===== src/rtl/node_accum_if.sv =====
// node_accum_if: handshake and data bundle between the MAC stage, node_accum and the activation sink
interface node_accum_if #(
    parameter int OUT_W = 8
);
    logic              start;
    logic signed [15:0] bias_in;
    logic [19:0]       sum_in;
    logic              sum_valid;
    logic              out_ready;
    logic [OUT_W-1:0]  act_out;
    logic              act_valid;
    logic              act_sat;
    logic              busy;

    modport master (
        output start, bias_in, sum_in, sum_valid, out_ready,
        input  act_out, act_valid, act_sat, busy
    );

    modport slave (
        input  start, bias_in, sum_in, sum_valid, out_ready,
        output act_out, act_valid, act_sat, busy
    );
endinterface


===== src/rtl/node_accum.sv =====
// node_accum: accumulates per-neuron partial sums, adds bias, applies ReLU, shift and saturation
module node_accum #(
    parameter int NUM_CHUNKS = 49,
    parameter int SHIFT      = 8,
    parameter int OUT_W      = 8
) (
    input logic         clk,
    input logic         rst_n,
    node_accum_if.slave bus
);
    localparam int CW = $clog2(NUM_CHUNKS + 1);

    typedef enum logic [1:0] {IDLE, ACCUM, FINAL, OUT} state_t;

    state_t             state_q, state_d;
    logic [25:0]        acc_q, acc_d;
    logic [CW-1:0]      cnt_q, cnt_d;
    logic signed [15:0] bias_q, bias_d;
    logic [OUT_W-1:0]   act_q, act_d;
    logic               sat_q, sat_d;
    logic               valid_q, valid_d;

    logic signed [26:0] total;
    logic [25:0]        relu;
    logic [25:0]        shifted;
    logic               sat;

    // The accumulator is always non-negative, so after ReLU a logical shift equals the arithmetic one
    assign total   = $signed({1'b0, acc_q}) + $signed({{11{bias_q[15]}}, bias_q});
    assign relu    = total[26] ? '0 : total[25:0];
    assign shifted = relu >> SHIFT;
    assign sat     = (shifted >> OUT_W) != '0;

    assign bus.act_out   = act_q;
    assign bus.act_sat   = sat_q;
    assign bus.act_valid = valid_q;
    assign bus.busy      = state_q != IDLE;

    // State and datapath registers; reset aborts any neuron in flight
    always_ff @(posedge clk or negedge rst_n) begin
        if (!rst_n) begin
            state_q <= IDLE;
            acc_q   <= '0;
            cnt_q   <= '0;
            bias_q  <= '0;
            act_q   <= '0;
            sat_q   <= 1'b0;
            valid_q <= 1'b0;
        end else begin
            state_q <= state_d;
            acc_q   <= acc_d;
            cnt_q   <= cnt_d;
            bias_q  <= bias_d;
            act_q   <= act_d;
            sat_q   <= sat_d;
            valid_q <= valid_d;
        end
    end

    // Next-state logic; start and sum_valid are only honoured in IDLE and ACCUM respectively
    always_comb begin
        state_d = state_q;
        acc_d   = acc_q;
        cnt_d   = cnt_q;
        bias_d  = bias_q;
        act_d   = act_q;
        sat_d   = sat_q;
        valid_d = valid_q;
        case (state_q)
            IDLE: if (bus.start) begin
                state_d = ACCUM;
                acc_d   = '0;
                cnt_d   = '0;
                bias_d  = bus.bias_in;
            end
            ACCUM: if (bus.sum_valid) begin
                acc_d   = acc_q + {6'b0, bus.sum_in};
                cnt_d   = cnt_q + 1'b1;
                state_d = cnt_q == CW'(NUM_CHUNKS - 1) ? FINAL : ACCUM;
            end
            FINAL: begin
                act_d   = sat ? '1 : shifted[OUT_W-1:0];
                sat_d   = sat;
                valid_d = 1'b1;
                state_d = OUT;
            end
            OUT: if (bus.out_ready) begin
                valid_d = 1'b0;
                state_d = IDLE;
            end
            default: state_d = IDLE;
        endcase
    end
endmodule


===== src/flat_wrapper.sv =====
// flat-port wrapper written by rule: the top's interface ports become plain ports
module node_accum_flat 
#(
    parameter int NUM_CHUNKS = 49,
    parameter int SHIFT      = 8,
    parameter int OUT_W      = 8
)
  (clk, rst_n, bus_start, bus_bias_in, bus_sum_in, bus_sum_valid, bus_out_ready, bus_act_out, bus_act_valid, bus_act_sat, bus_busy);
  node_accum_if #(.OUT_W(OUT_W)) bus_i ();
  input logic clk;
  input logic rst_n;
  input wire logic [$bits(bus_i.start)-1:0] bus_start;
  input wire logic [$bits(bus_i.bias_in)-1:0] bus_bias_in;
  input wire logic [$bits(bus_i.sum_in)-1:0] bus_sum_in;
  input wire logic [$bits(bus_i.sum_valid)-1:0] bus_sum_valid;
  input wire logic [$bits(bus_i.out_ready)-1:0] bus_out_ready;
  output wire logic [$bits(bus_i.act_out)-1:0] bus_act_out;
  output wire logic [$bits(bus_i.act_valid)-1:0] bus_act_valid;
  output wire logic [$bits(bus_i.act_sat)-1:0] bus_act_sat;
  output wire logic [$bits(bus_i.busy)-1:0] bus_busy;
  assign bus_i.start = bus_start;
  assign bus_i.bias_in = bus_bias_in;
  assign bus_i.sum_in = bus_sum_in;
  assign bus_i.sum_valid = bus_sum_valid;
  assign bus_i.out_ready = bus_out_ready;
  assign bus_act_out = bus_i.act_out;
  assign bus_act_valid = bus_i.act_valid;
  assign bus_act_sat = bus_i.act_sat;
  assign bus_busy = bus_i.busy;
  node_accum #(.NUM_CHUNKS(NUM_CHUNKS), .SHIFT(SHIFT), .OUT_W(OUT_W)) u_core (.clk(clk), .rst_n(rst_n), .bus(bus_i));
endmodule

===== config.mk =====
export PLATFORM = ihp-sg13g2
export DESIGN_NAME = node_accum_flat
export DESIGN_NICKNAME = d
export VERILOG_FILES = /design/src/rtl/node_accum_if.sv /design/src/rtl/node_accum.sv /design/src/flat_wrapper.sv
export SDC_FILE = /design/constraint.sdc
export NUM_CORES = 1
export LEC_CHECK = 0
export BUFFER_PORTS_ARGS = -buffer_cell sg13g2_buf_2
export CAP_MARGIN = 20
export CORE_MARGIN = 25
export CORE_UTILIZATION = 30
export DETAILED_ROUTE_END_ITERATION = 6
export PLACE_DENSITY = 0.57
export SETUP_SLACK_MARGIN = 0.3
export SYNTH_ARGS = -nofsm -noshare
export SYNTH_HDL_FRONTEND = slang
export SYNTH_SLANG_ARGS = --single-unit

===== constraint.sdc =====
create_clock -name clk -period 5.9 [get_ports clk]
set_clock_uncertainty 0.2 [all_clocks]
set_input_delay 1.77 -clock clk [delete_from_list [all_inputs] [get_ports clk]]
set_output_delay 1.77 -clock clk [all_outputs]
set_load 0.005 [all_outputs]

* After elaboration in Yosys (flattened, before gate mapping)
Index checks and enable logic that the tools add are counted.
** Operators by class
- Add/subtract/negate cells :: 3
- Equality and inequality tests :: 7
- Mux-type cells :: 15
- Reduce and logical (&&, ||, !) cells :: 9
** Operator list (count)
- 26-bit two-way mux :: 3
- 26-bit case mux with 2 select lines :: 1
- 27-bit by 16-bit adder with 27-bit output :: 1
- 26-bit by 20-bit adder with 26-bit output :: 1
- 26-bit nonzero test :: 1
- 6-bit two-way mux :: 2
- 6-bit case mux with 2 select lines :: 1
- 2-bit two-way mux :: 4
- 8-bit two-way mux :: 1
- 2-bit case mux with 4 select lines :: 1
- 6-bit by 1-bit adder with 6-bit output, second input constant :: 1
- 6-bit equality test, second input constant :: 1
- 2-bit != test, second input constant :: 3
- 3-bit AND reduction :: 2
- 2-bit nonzero test :: 3
- 2-bit equality test, second input constant :: 2
- 2-bit AND reduction :: 2
- 2-bit by 1-bit equality test with 1-bit output, second input constant :: 1
- 2-bit logical NOT :: 1
- 1-bit case mux with 2 select lines :: 1
- 1-bit two-way mux :: 1
** Word-level totals
- Register bits :: 60
- Input port bits :: 41
- Output and inout bits :: 11

* Longest topological paths before layout
Gate-level depths: netlist (run 1).
- Word-level depth :: 4
- Depth in mapped cells :: 15

* Worst setup path before layout (run 1)
Ideal clock, no wire load.
- Path kind :: input port to flip-flop
- Start point :: input port bus_sum_in[3]
- End point :: register u_core.acc_q[25]
- Library setup time :: 0.122 ns
- Arrival time :: 3.270 ns
- Data required time :: 5.578 ns
- Setup slack :: 2.307 ns
- Cell stages on the path :: 13
- Cells stage by stage :: buf_8 -> xnor2_1 -> nor3_2 -> a221oi_1 -> a221oi_1 -> a21oi_2 -> o21ai_1 -> nand3_1 -> a21oi_2 -> o21ai_1 -> buf_4 -> or3_1 -> a21oi_2
** Between the ends
- Word-level cells in the longest chain between the ends :: 3
** Ends and longest elaborated chain
- start: declaration :: RTL line flat_wrapper.sv:14 : input wire logic [$bits(bus_i.sum_in)-1:0] bus_sum_in;
- 26-bit by 20-bit adder with 26-bit output :: RTL line node_accum.sv:77 : acc_d = acc_q + {6'b0, bus.sum_in};
- 26-bit two-way mux :: RTL line node_accum.sv:76 : ACCUM: if (bus.sum_valid) begin
- 26-bit case mux with 2 select lines :: RTL line node_accum.sv:69 : case (state_q)
- end signal: assignment :: RTL line node_accum.sv:43 : acc_q <= '0;
- end signal: assignment :: RTL line node_accum.sv:51 : acc_q <= acc_d;
- end: declaration :: RTL line node_accum.sv:16 : logic [25:0] acc_q, acc_d;
Every way passes these cells. The select of a mux whose other input is x is not followed.
A chain may end at the register's enable or synchronous reset.

* Worst setup path after layout (run 1)
- Start point :: input port bus_sum_in[0]
- End point :: register u_core.acc_q[25]
The elaborated chain is that of the path after synthesis.

==> reports/metrics.cfg, run 1 <==
[yosys]
synth-seq-cells = 60
synthMuxAreaShare_pct = 3.54
synth_area_leaders = dfrbpq_1, o21ai_1, xnor2_1
syn_nets = 674
ys_warn_count = 1
synth_compound_area_share_pct = 19.8
synth_cell_type_count = 33
netlist_instances = 633
syn_area_um2 = 8710
ys_seq_area_share_pct = 33.8
synth_top_area_cell = dfrbpq_1
yosys.area_share.simple_pct = 27.0
syn_area_per_cell_um2 = 13.8
synth_top_area_share_pct = 33.8
synth_xor_area_share_pct = 6.83
synth_comb_area_leader = simple AND/OR/NAND/NOR gates

[setup_path]
crit_type = input pin to flop
worst_setup_path_start_kind = input pin
cp_common_cell = a21oi_2
slowest_delay_ns = 0.33
crit_path_end_kind = flop
critPathSlowestCell = o21ai_1
path_cells = buf_2, a22oi_1, o21ai_1, a221oi_1, a221oi_1, a21oi_2, nor3_1, nor4_1, a21oi_2, o21ai_1, or3_1, a21oi_2
crit_arrival_ns = 3.72
required_ns = 5.87
crit_fanout = 7

[grt]
metal3_usage_pct = 8.77
grt.busiest_layer = Metal2
grt_use_metal4_pct = 0
antenna_found_initial = 0
grt_usage_pct = 5.01
grt_pass1_vias = 4386
grt_use_metal2_pct = 11.6
grt_max_degree = 17
grt_pass1_wl_um = 28000
grt_overflow_total = 0

[timing]
min_period_ns = 3.76
holdWs_ns = 0.0868
timing.setup.tns_ns = 0
relSlewSlack_pct = 85.5
timing.final.crit_share_pct = 63.7
setup_slack_ns = 2.14
rsz0062_at_grt = no
finalHoldViolations = 0
drv_slew = 0
drv_fanout = 1
max_freq_ghz = 0.266
worst_slew_pin_slew_ns = 0.362
setup_violations = 0

[detailed_routing]
wl_metal4_um = 328
routed_wl_um = 17500
wl_per_cell_um = 25.2
drt_iter0_markers = 232
num_vias = 4319
wl_metal2_um = 8680
ant_nets = 0
drc_errors = 0
wl_metal3_um = 8470
via_per_inst = 6.24
firstDrtPassIters = 4

[layout]
syn_to_final_growth_pct = 10.9
final-instance-count-excl-fill = 692
finalNetCount = 731
drive_gt1_share_pct = 11.4
insertedDiodeCount = 0
fillers = 1901

[clock_network]
cts_buffers = 17
cts.sink_count = 60
tritoncts = done
h-tree-depth = 4
clkTransAtPathRegs_ns = 0.03
clk_path_buf_depth = 2
post_cts_resized = 0
postCtsHoldBufs = 0
cts_root_buf = buf_8
cts_setup_buffers = 0
insertion_delay_ns = 0.29

[die]
tap_cells = 0
ioPinCount = 52
rows = 44
die_area_um2 = 48600
fp.dieW_um = 220
fp.dieH_um = 220
core_area_um2 = 28300
start_util_pct = 30.8

[power_and_ir_drop]
p_leak_nw = 1200
peakVddDrop_mv = 6.90
fin_total_pwr_mw = 2.04
powerDensity_nw_per_um2 = 211

[outcome]
failed_checks = fanout limit
outcome = finished with violations

[place]
dp_hpwl_um = 14000
numPortBuffers = 51
place.gp.congestion = 0.492
preCtsSetupSlack_ns = 1.83
placed_cells = 671

[flow_run]
drv_cap = 0

[min_path]
holdCritPathClass = flop to flop

## power breakdown
| group | switching (mW) | total [mW] | internal (mW) |
|---|---|---|---|
| combinational | 0.374 | 0.657 | 0.283 |
| clock | 0.156 | 0.564 | 0.407 |
| sequential | 0.0950 | 0.815 | 0.720 |
## synthesized netlist by cell type
master / count
and3_1: 11
or3_2: 1
a221oi_1: 11
buf_1: 21
a21o_1: 23
xor2_1: 9
xnor2_1: 32
nor3_2: 2
nand2b_2: 1
buf_4: 12
or2_1: 13
nor4_2: 2
dfrbpq_1: 60
and2_1: 19
nand2_1: 53
nand3b_1: 6
nand2b_1: 10
nand4_1: 14
nor3_1: 20
or3_1: 11
buf_2: 23
nor2_1: 57
a22oi_1: 18
inv_1: 29
buf_8: 4
and4_1: 3
nor2b_1: 6
mux2_1: 17
a21oi_2: 5
nand3_1: 20
nor4_1: 9
a21oi_1: 45
o21ai_1: 66
## worst max-delay path: cells and delay by family
family	cells	cell delay (ns)
buf+inv	1	0.07
simple gates	3	0.49
compound gates	8	1.41
## worst paths after layout
kind / to / from / slack, ns / cells after the start
min: u_core.bus.act_sat / u_core.bus.act_sat / 0.09 / 2
max in group asynchronous: u_core.acc_q[3] / rst_n / 3.18 / 4
max reg2reg: u_core.bus.act_out[6] / u_core.bias_q[10] / 3.26 / 13
max: u_core.acc_q[25] / bus_sum_in[0] / 2.14 / 12
min reg2reg: u_core.bus.act_sat / u_core.bus.act_sat / 0.09 / 2
min in group asynchronous: u_core.acc_q[25] / rst_n / 1.55 / 1
## cell families (layout without fill, tap and decap cells)
logic type / after synthesis / count (layout)
buffers and inverters: 89 / 148
AO/OA/AOI/OAI: 168 / 168
XOR/XNOR: 41 / 41
flip-flops: 60 / 60
AND/OR/NAND/NOR: 258 / 258
multiplexers: 17 / 17
## layout make-up
type / instances / area [µm²] / area share [%]
Clock buffer: 17 / 749 / 7.76
Clock inverter: 4 / 21.8 / 0.226
Inverter: 29 / 158 / 1.64
Multi-Input combinational cell: 484 / 4980 / 51.6
Sequential cell: 60 / 2940 / 30.4
Timing Repair Buffer: 98 / 804 / 8.33
## layout by cell type, fill, tap and decap left out, drive strengths merged
cell and n:
a21o 23, nand3 20, and3 11, xnor2 32, or2 13, a22oi 18
inv 33, and2 19, nand2 53, nor2b 6, and4 3, nor2 57
buf 115, or3 12, dfrbpq 60, nand3b 6, xor2 9, mux2 17
nand4 14, nor3 22, a221oi 11, nor4 11, nand2b 11, a21oi 50
o21ai 66
## sequential cells by signal (all words and copies together) (netlist names)
name and count:
u_core.acc_q 26, u_core.bias_q 16, u_core.bus.act_out 8, u_core.cnt_q 6, u_core.state_q 2, u_core.bus.act_sat 1
u_core.bus.act_valid 1
## routing by layer
layer / vias to the layer above / share of wire (%)
Metal3: 42 / 48
Metal5: - / 0
Metal2: 1927 / 50
Metal4: 0 / 1.9
Metal1: 2350 / -
## stage by stage
stage               util, %  cell area (µm²)
floorplan                 -             8710
global placement       31.4             8880
detailed placement     31.4             8880
CTS                    34.2             9650
global route           34.2             9650
finish                 34.2             9650
Note: power is estimated with default switching activity, not from simulation.
==> inputs of run 2 (changes only) <==
- clock period: 5.9 -> 3.78 ns (I/O delays scaled with it)
==> run 2 against run 1 <==
Net effect: die area did not move; critical endpoint unchanged; first-iteration DRC count shrank 26%; sequential share of layout area barely moved; the run still ends with fanout limit unresolved; clock-buffer cell count stayed put; critical path type unchanged.
==> reports/metrics.cfg, run 2 (same netlist as run 1, synthesis figures left out) <==
[outcome]
outcome = finished with violations
failed_checks = fanout limit

[place]
place.gp.congestion = 0.495
numPortBuffers = 51
dp_hpwl_um = 14300

[setup_path]
crit_type = input pin to flop
r2r-start = u_core.bias_q[10]
critPathLaunch = bus_sum_in[0]
crit_fanout = 7
cp.depth = 12
crit_family = compound AO/OA/AOI/OAI gates
cp_common_cell = a21oi_2
r2r_end = u_core.bus.act_out[6]
path_cells = buf_2, a22oi_1, o21ai_1, a221oi_1, a221oi_1, a21oi_2, nor3_1, nor4_1, a21oi_2, o21ai_1, or3_1, a21oi_2
crit_arrival_ns = 3.10
ff2ff_path_depth = 13
crit_path_end_kind = flop
rrSetupSlack_ns = 1.08
slowest_delay_ns = 0.32
critPathSlowestCell = o21ai_1
cp-endpoint = u_core.acc_q[25]
required_ns = 3.74
worst_setup_path_start_kind = input pin
cp_num_buf_inv = 1

[clock_network]
insertion_delay_ns = 0.29
postCtsHoldBufs = 0
clk_path_buf_depth = 2
cts_root_buf = buf_8
cts.sink_count = 60
cts_setup_buffers = 0
cts_buffers = 17
clkTransAtPathRegs_ns = 0.03
h-tree-depth = 4
post_cts_resized = 0
tritoncts = done

[timing]
drv_fanout = 1
min_period_ns = 3.13
rsz0062_at_grt = no
setup_violations = 0
timing.final.crit_share_pct = 82.9
timing.setup.tns_ns = 0
relSlewSlack_pct = 85.7
worst_slew_pin_slew_ns = 0.359
max_freq_ghz = 0.319
holdWs_ns = 0.0836
finalHoldViolations = 0
drv_slew = 0

[detailed_routing]
routed_wl_um = 17700
drt_iter0_markers = 172
wl_metal4_um = 296
drc_errors = 0
firstDrtPassIters = 4
wl_metal2_um = 8880
wl_per_cell_um = 25.6
ant_nets = 0
via_per_inst = 6.25
num_vias = 4331
wl_metal3_um = 8530

[die]
core_area_um2 = 28300
fp.dieH_um = 220
start_util_pct = 30.8
rows = 44
ioPinCount = 52
fp.dieW_um = 220
tap_cells = 0
die_area_um2 = 48600

[layout]
syn_to_final_growth_pct = 10.9
final_common_cell = o21ai_1
final_util_pct = 34.2
fillers = 1876
largest_register_ffs = 26
regArea_um2 = 2940
insertedDiodeCount = 0
layout_common_cells = o21ai_1, dfrbpq_1, nor2_1, nand2_1, buf_2
drive_gt1_share_pct = 11.4
finalNetCount = 732
top_register = u_core.acc_q
multi_input_area_um2 = 4980

[grt]
antenna_found_initial = 0
grt_usage_pct = 5.03
grt_overflow_total = 0
grt_pass1_vias = 4398
grt_max_degree = 17
grt_pass1_wl_um = 28200

[power_and_ir_drop]
powerDensity_nw_per_um2 = 329
p_leak_nw = 1210
peakVddDrop_mv = 7.10

[min_path]
holdCritPathClass = flop to flop

[flow_run]
drv_cap = 0

==> run 2: worst min path at each step <==
stage                     cells past startpoint                  to                from  slack [ns]
after floorplan                               2  u_core.bus.act_sat  u_core.bus.act_sat        0.07
after CTS                                     2  u_core.bus.act_sat  u_core.bus.act_sat        0.09
after detailed placement                      2  u_core.bus.act_sat  u_core.bus.act_sat        0.08
after global placement                        2  u_core.bus.act_sat  u_core.bus.act_sat        0.08
final                                         2  u_core.bus.act_sat  u_core.bus.act_sat        0.08
after global routing                          2  u_core.bus.act_sat  u_core.bus.act_sat        0.12
==> run 2: final cells by class <==
cell class	instances	area share (%)
inverter	29	1.63
multi-input combinational	484	51.6
sequential	60	30.4
timing repair buffer	99	8.39
clock inverter	4	0.225
clock buffer	17	7.76
==> run 2: per-stage QoR <==
stage	std cells	setup slack (ns)	instance area, µm²	power [mW]
after floorplan	633	0.823	8710	2.13
after global placement	672	0.366	8890	2.30
after detailed placement	672	0.333	8890	2.31
after CTS	693	0.646	9660	3.19
after global routing	693	0.491	9660	3.38
final	693	0.645	9660	3.18
==> run 2: power by group <==
part	internal (mW)	total [mW]	switching [mW]
Clock	0.635	0.877	0.241
Sequential	1.12	1.28	0.152
Combinational	0.442	1.03	0.586
Total	2.20	3.18	0.980
==> run 2: layer usage <==
| layer | up-vias | share of wire [%] | global-route usage, % |
|---|---|---|---|
| Metal1 | 2355 | - | - |
| Metal2 | 1935 | 50 | 11.6 |
| Metal3 | 41 | 48 | 8.79 |
| Metal4 | 0 | 1.7 | 0 |
| Metal5 | - | 0 | 0 |
==> run 2: worst min-delay path, stage by stage, from the launching register on <==
cell	delay, ns
dfrbpq_1	0.17
nand2_1	0.03
nand2_1	0.04
==> inputs of run 3 (changes only) <==
- clock period: 3.78 -> 3 ns (I/O delays scaled with it)
==> run 3 against run 2 <==
Net effect: sequential cell count unchanged; sequential share of layout area shrank 0.22 points; design area up 0.73%; combinational power increased by 26%; global-route usage about the same; the flow still finishes with violations (fanout limit); critical endpoint is now u_core.acc_q[14]; final cell count up 0.87%; sequential power is 26% higher; highest routed layer unchanged; routed wire length down 1.2%.
==> reports/metrics.cfg, run 3 (same netlist as run 1, synthesis figures left out) <==
[outcome]
outcome = finished with violations
failed_checks = fanout limit

[layout]
finalNetCount = 738
insertedDiodeCount = 0
drive_gt1_share_pct = 12.3
largest_register_ffs = 26
fillers = 1884
final_util_pct = 34.4
top_register = u_core.acc_q
layout_common_cells = o21ai_1, dfrbpq_1, nor2_1, buf_2, nand2_1
syn_to_final_growth_pct = 11.7
final_common_cell = o21ai_1

[clock_network]
postCtsHoldBufs = 0
tritoncts = done
cts_buffers = 17
cts_root_buf = buf_8
insertion_delay_ns = 0.30
cts.sink_count = 60
clk_path_buf_depth = 2
h-tree-depth = 4
clkTransAtPathRegs_ns = 0.03

[die]
die_area_um2 = 48600
core_area_um2 = 28300
ioPinCount = 52
start_util_pct = 30.8
rows = 44
fp.dieH_um = 220
tap_cells = 0
fp.dieW_um = 220

[setup_path]
critPathSlowestCell = a221oi_1
slowest_delay_ns = 0.21
cp_num_buf_inv = 2
crit_type = input pin to flop
required_ns = 2.98
crit_fanout = 3
path_cells = buf_2, a22oi_1, o21ai_1, a221oi_1, a221oi_1, buf_1, o21ai_1, a21oi_2, o21ai_1, a21oi_1, xnor2_1, a21o_1, mux2_1
cp_common_cell = o21ai_1
worst_setup_path_start_kind = input pin
crit_arrival_ns = 2.52
crit_path_end_kind = flop
crit_family = compound AO/OA/AOI/OAI gates

[timing]
timing.final.crit_share_pct = 84.7
worst_slew_pin_slew_ns = 0.350
min_period_ns = 2.54
timing.setup.tns_ns = 0
finalHoldViolations = 0
max_freq_ghz = 0.394
drv_slew = 0
setup_violations = 0
drv_fanout = 1
rsz0062_at_grt = no
relSlewSlack_pct = 86.0

[detailed_routing]
wl_per_cell_um = 25.0
num_vias = 4351
firstDrtPassIters = 5
drt_iter0_markers = 135
routed_wl_um = 17500
ant_nets = 0
drc_errors = 0
via_per_inst = 6.22

[power_and_ir_drop]
p_leak_nw = 1200
powerDensity_nw_per_um2 = 412
peakVddDrop_mv = 7.83

[min_path]
holdCritPathClass = flop to flop

[grt]
grt_overflow_total = 0
grt_max_degree = 17
grt_usage_pct = 5.04
antenna_found_initial = 0
grt_pass1_vias = 4483
grt_pass1_wl_um = 28000

[flow_run]
drv_cap = 0

[place]
place.gp.congestion = 0.487
numPortBuffers = 51
dp_hpwl_um = 14100

## run 3: path summary, 6_finish.rpt
path | start | slack, ns | cells after the start | endpoint
worst max-delay path | bus_sum_in[1] | 0.46 | 13 | u_core.acc_q[14]
worst min-delay path | u_core.bus.act_sat | 0.08 | 2 | u_core.bus.act_sat
worst max register to register | u_core.acc_q[10] | 0.52 | 14 | u_core.bus.act_out[6]
worst min register to register | u_core.bus.act_sat | 0.08 | 2 | u_core.bus.act_sat
max in group asynchronous | rst_n | 1.36 | 4 | u_core.bus.act_out[0]
min in group asynchronous | rst_n | 0.67 | 1 | u_core.state_q[0]
## run 3: worst reg2reg max path, delay by kind of cell, from the launching register on
| kind | cells | stage delay [ns] |
|---|---|---|
| and+or+nand+nor | 6 | 0.78 |
| AOI/OAI and AO/OA | 5 | 0.70 |
| buffers and inverters | 3 | 0.50 |
| DFF | 1 | 0.18 |
## run 3: per-layer routing
layer	part of all wire (%)	up-vias	track usage, %	routed length (µm)
Metal1	-	2364	-	-
Metal3	49	50	8.90	8510
Metal5	0	-	0	0
Metal2	50	1937	11.5	8750
Metal4	1.3	0	0	231
## run 3: report_power, final
part,switching (mW),internal [mW]
combinational,0.725,0.571
sequential,0.191,1.42
clock,0.309,0.800
## run 3: cell type report
type                    instances  area, µm²  share of cell area (%)
clock inverters                 4       21.8                   0.224
clock buffers                  17        749                    7.70
flip-flops and latches         60       2940                    30.2
multi-input cells             484       4990                    51.2
repair buffers                105        876                    9.00
inverters                      29        158                    1.62
## run 3: timing repair
action | CTS | global route
endpoints found under the setup margin | 0 | 14
gates resized for setup | 0 | 2
setup buffers | 0 | 2
## run 3: per-stage QoR
stage	power (mW)	instance area [µm²]	hold slack (ns)	instances	worst slack (ns)
after floorplan	2.69	8710	0.0736	633	0.312
after global placement	2.89	8930	0.0796	676	0.103
after detailed placement	2.90	8930	0.0776	676	0.0640
after CTS	4.02	9700	0.0859	697	0.399
after global routing	4.28	9730	0.0909	699	0.301
final	4.01	9730	0.0836	699	0.459
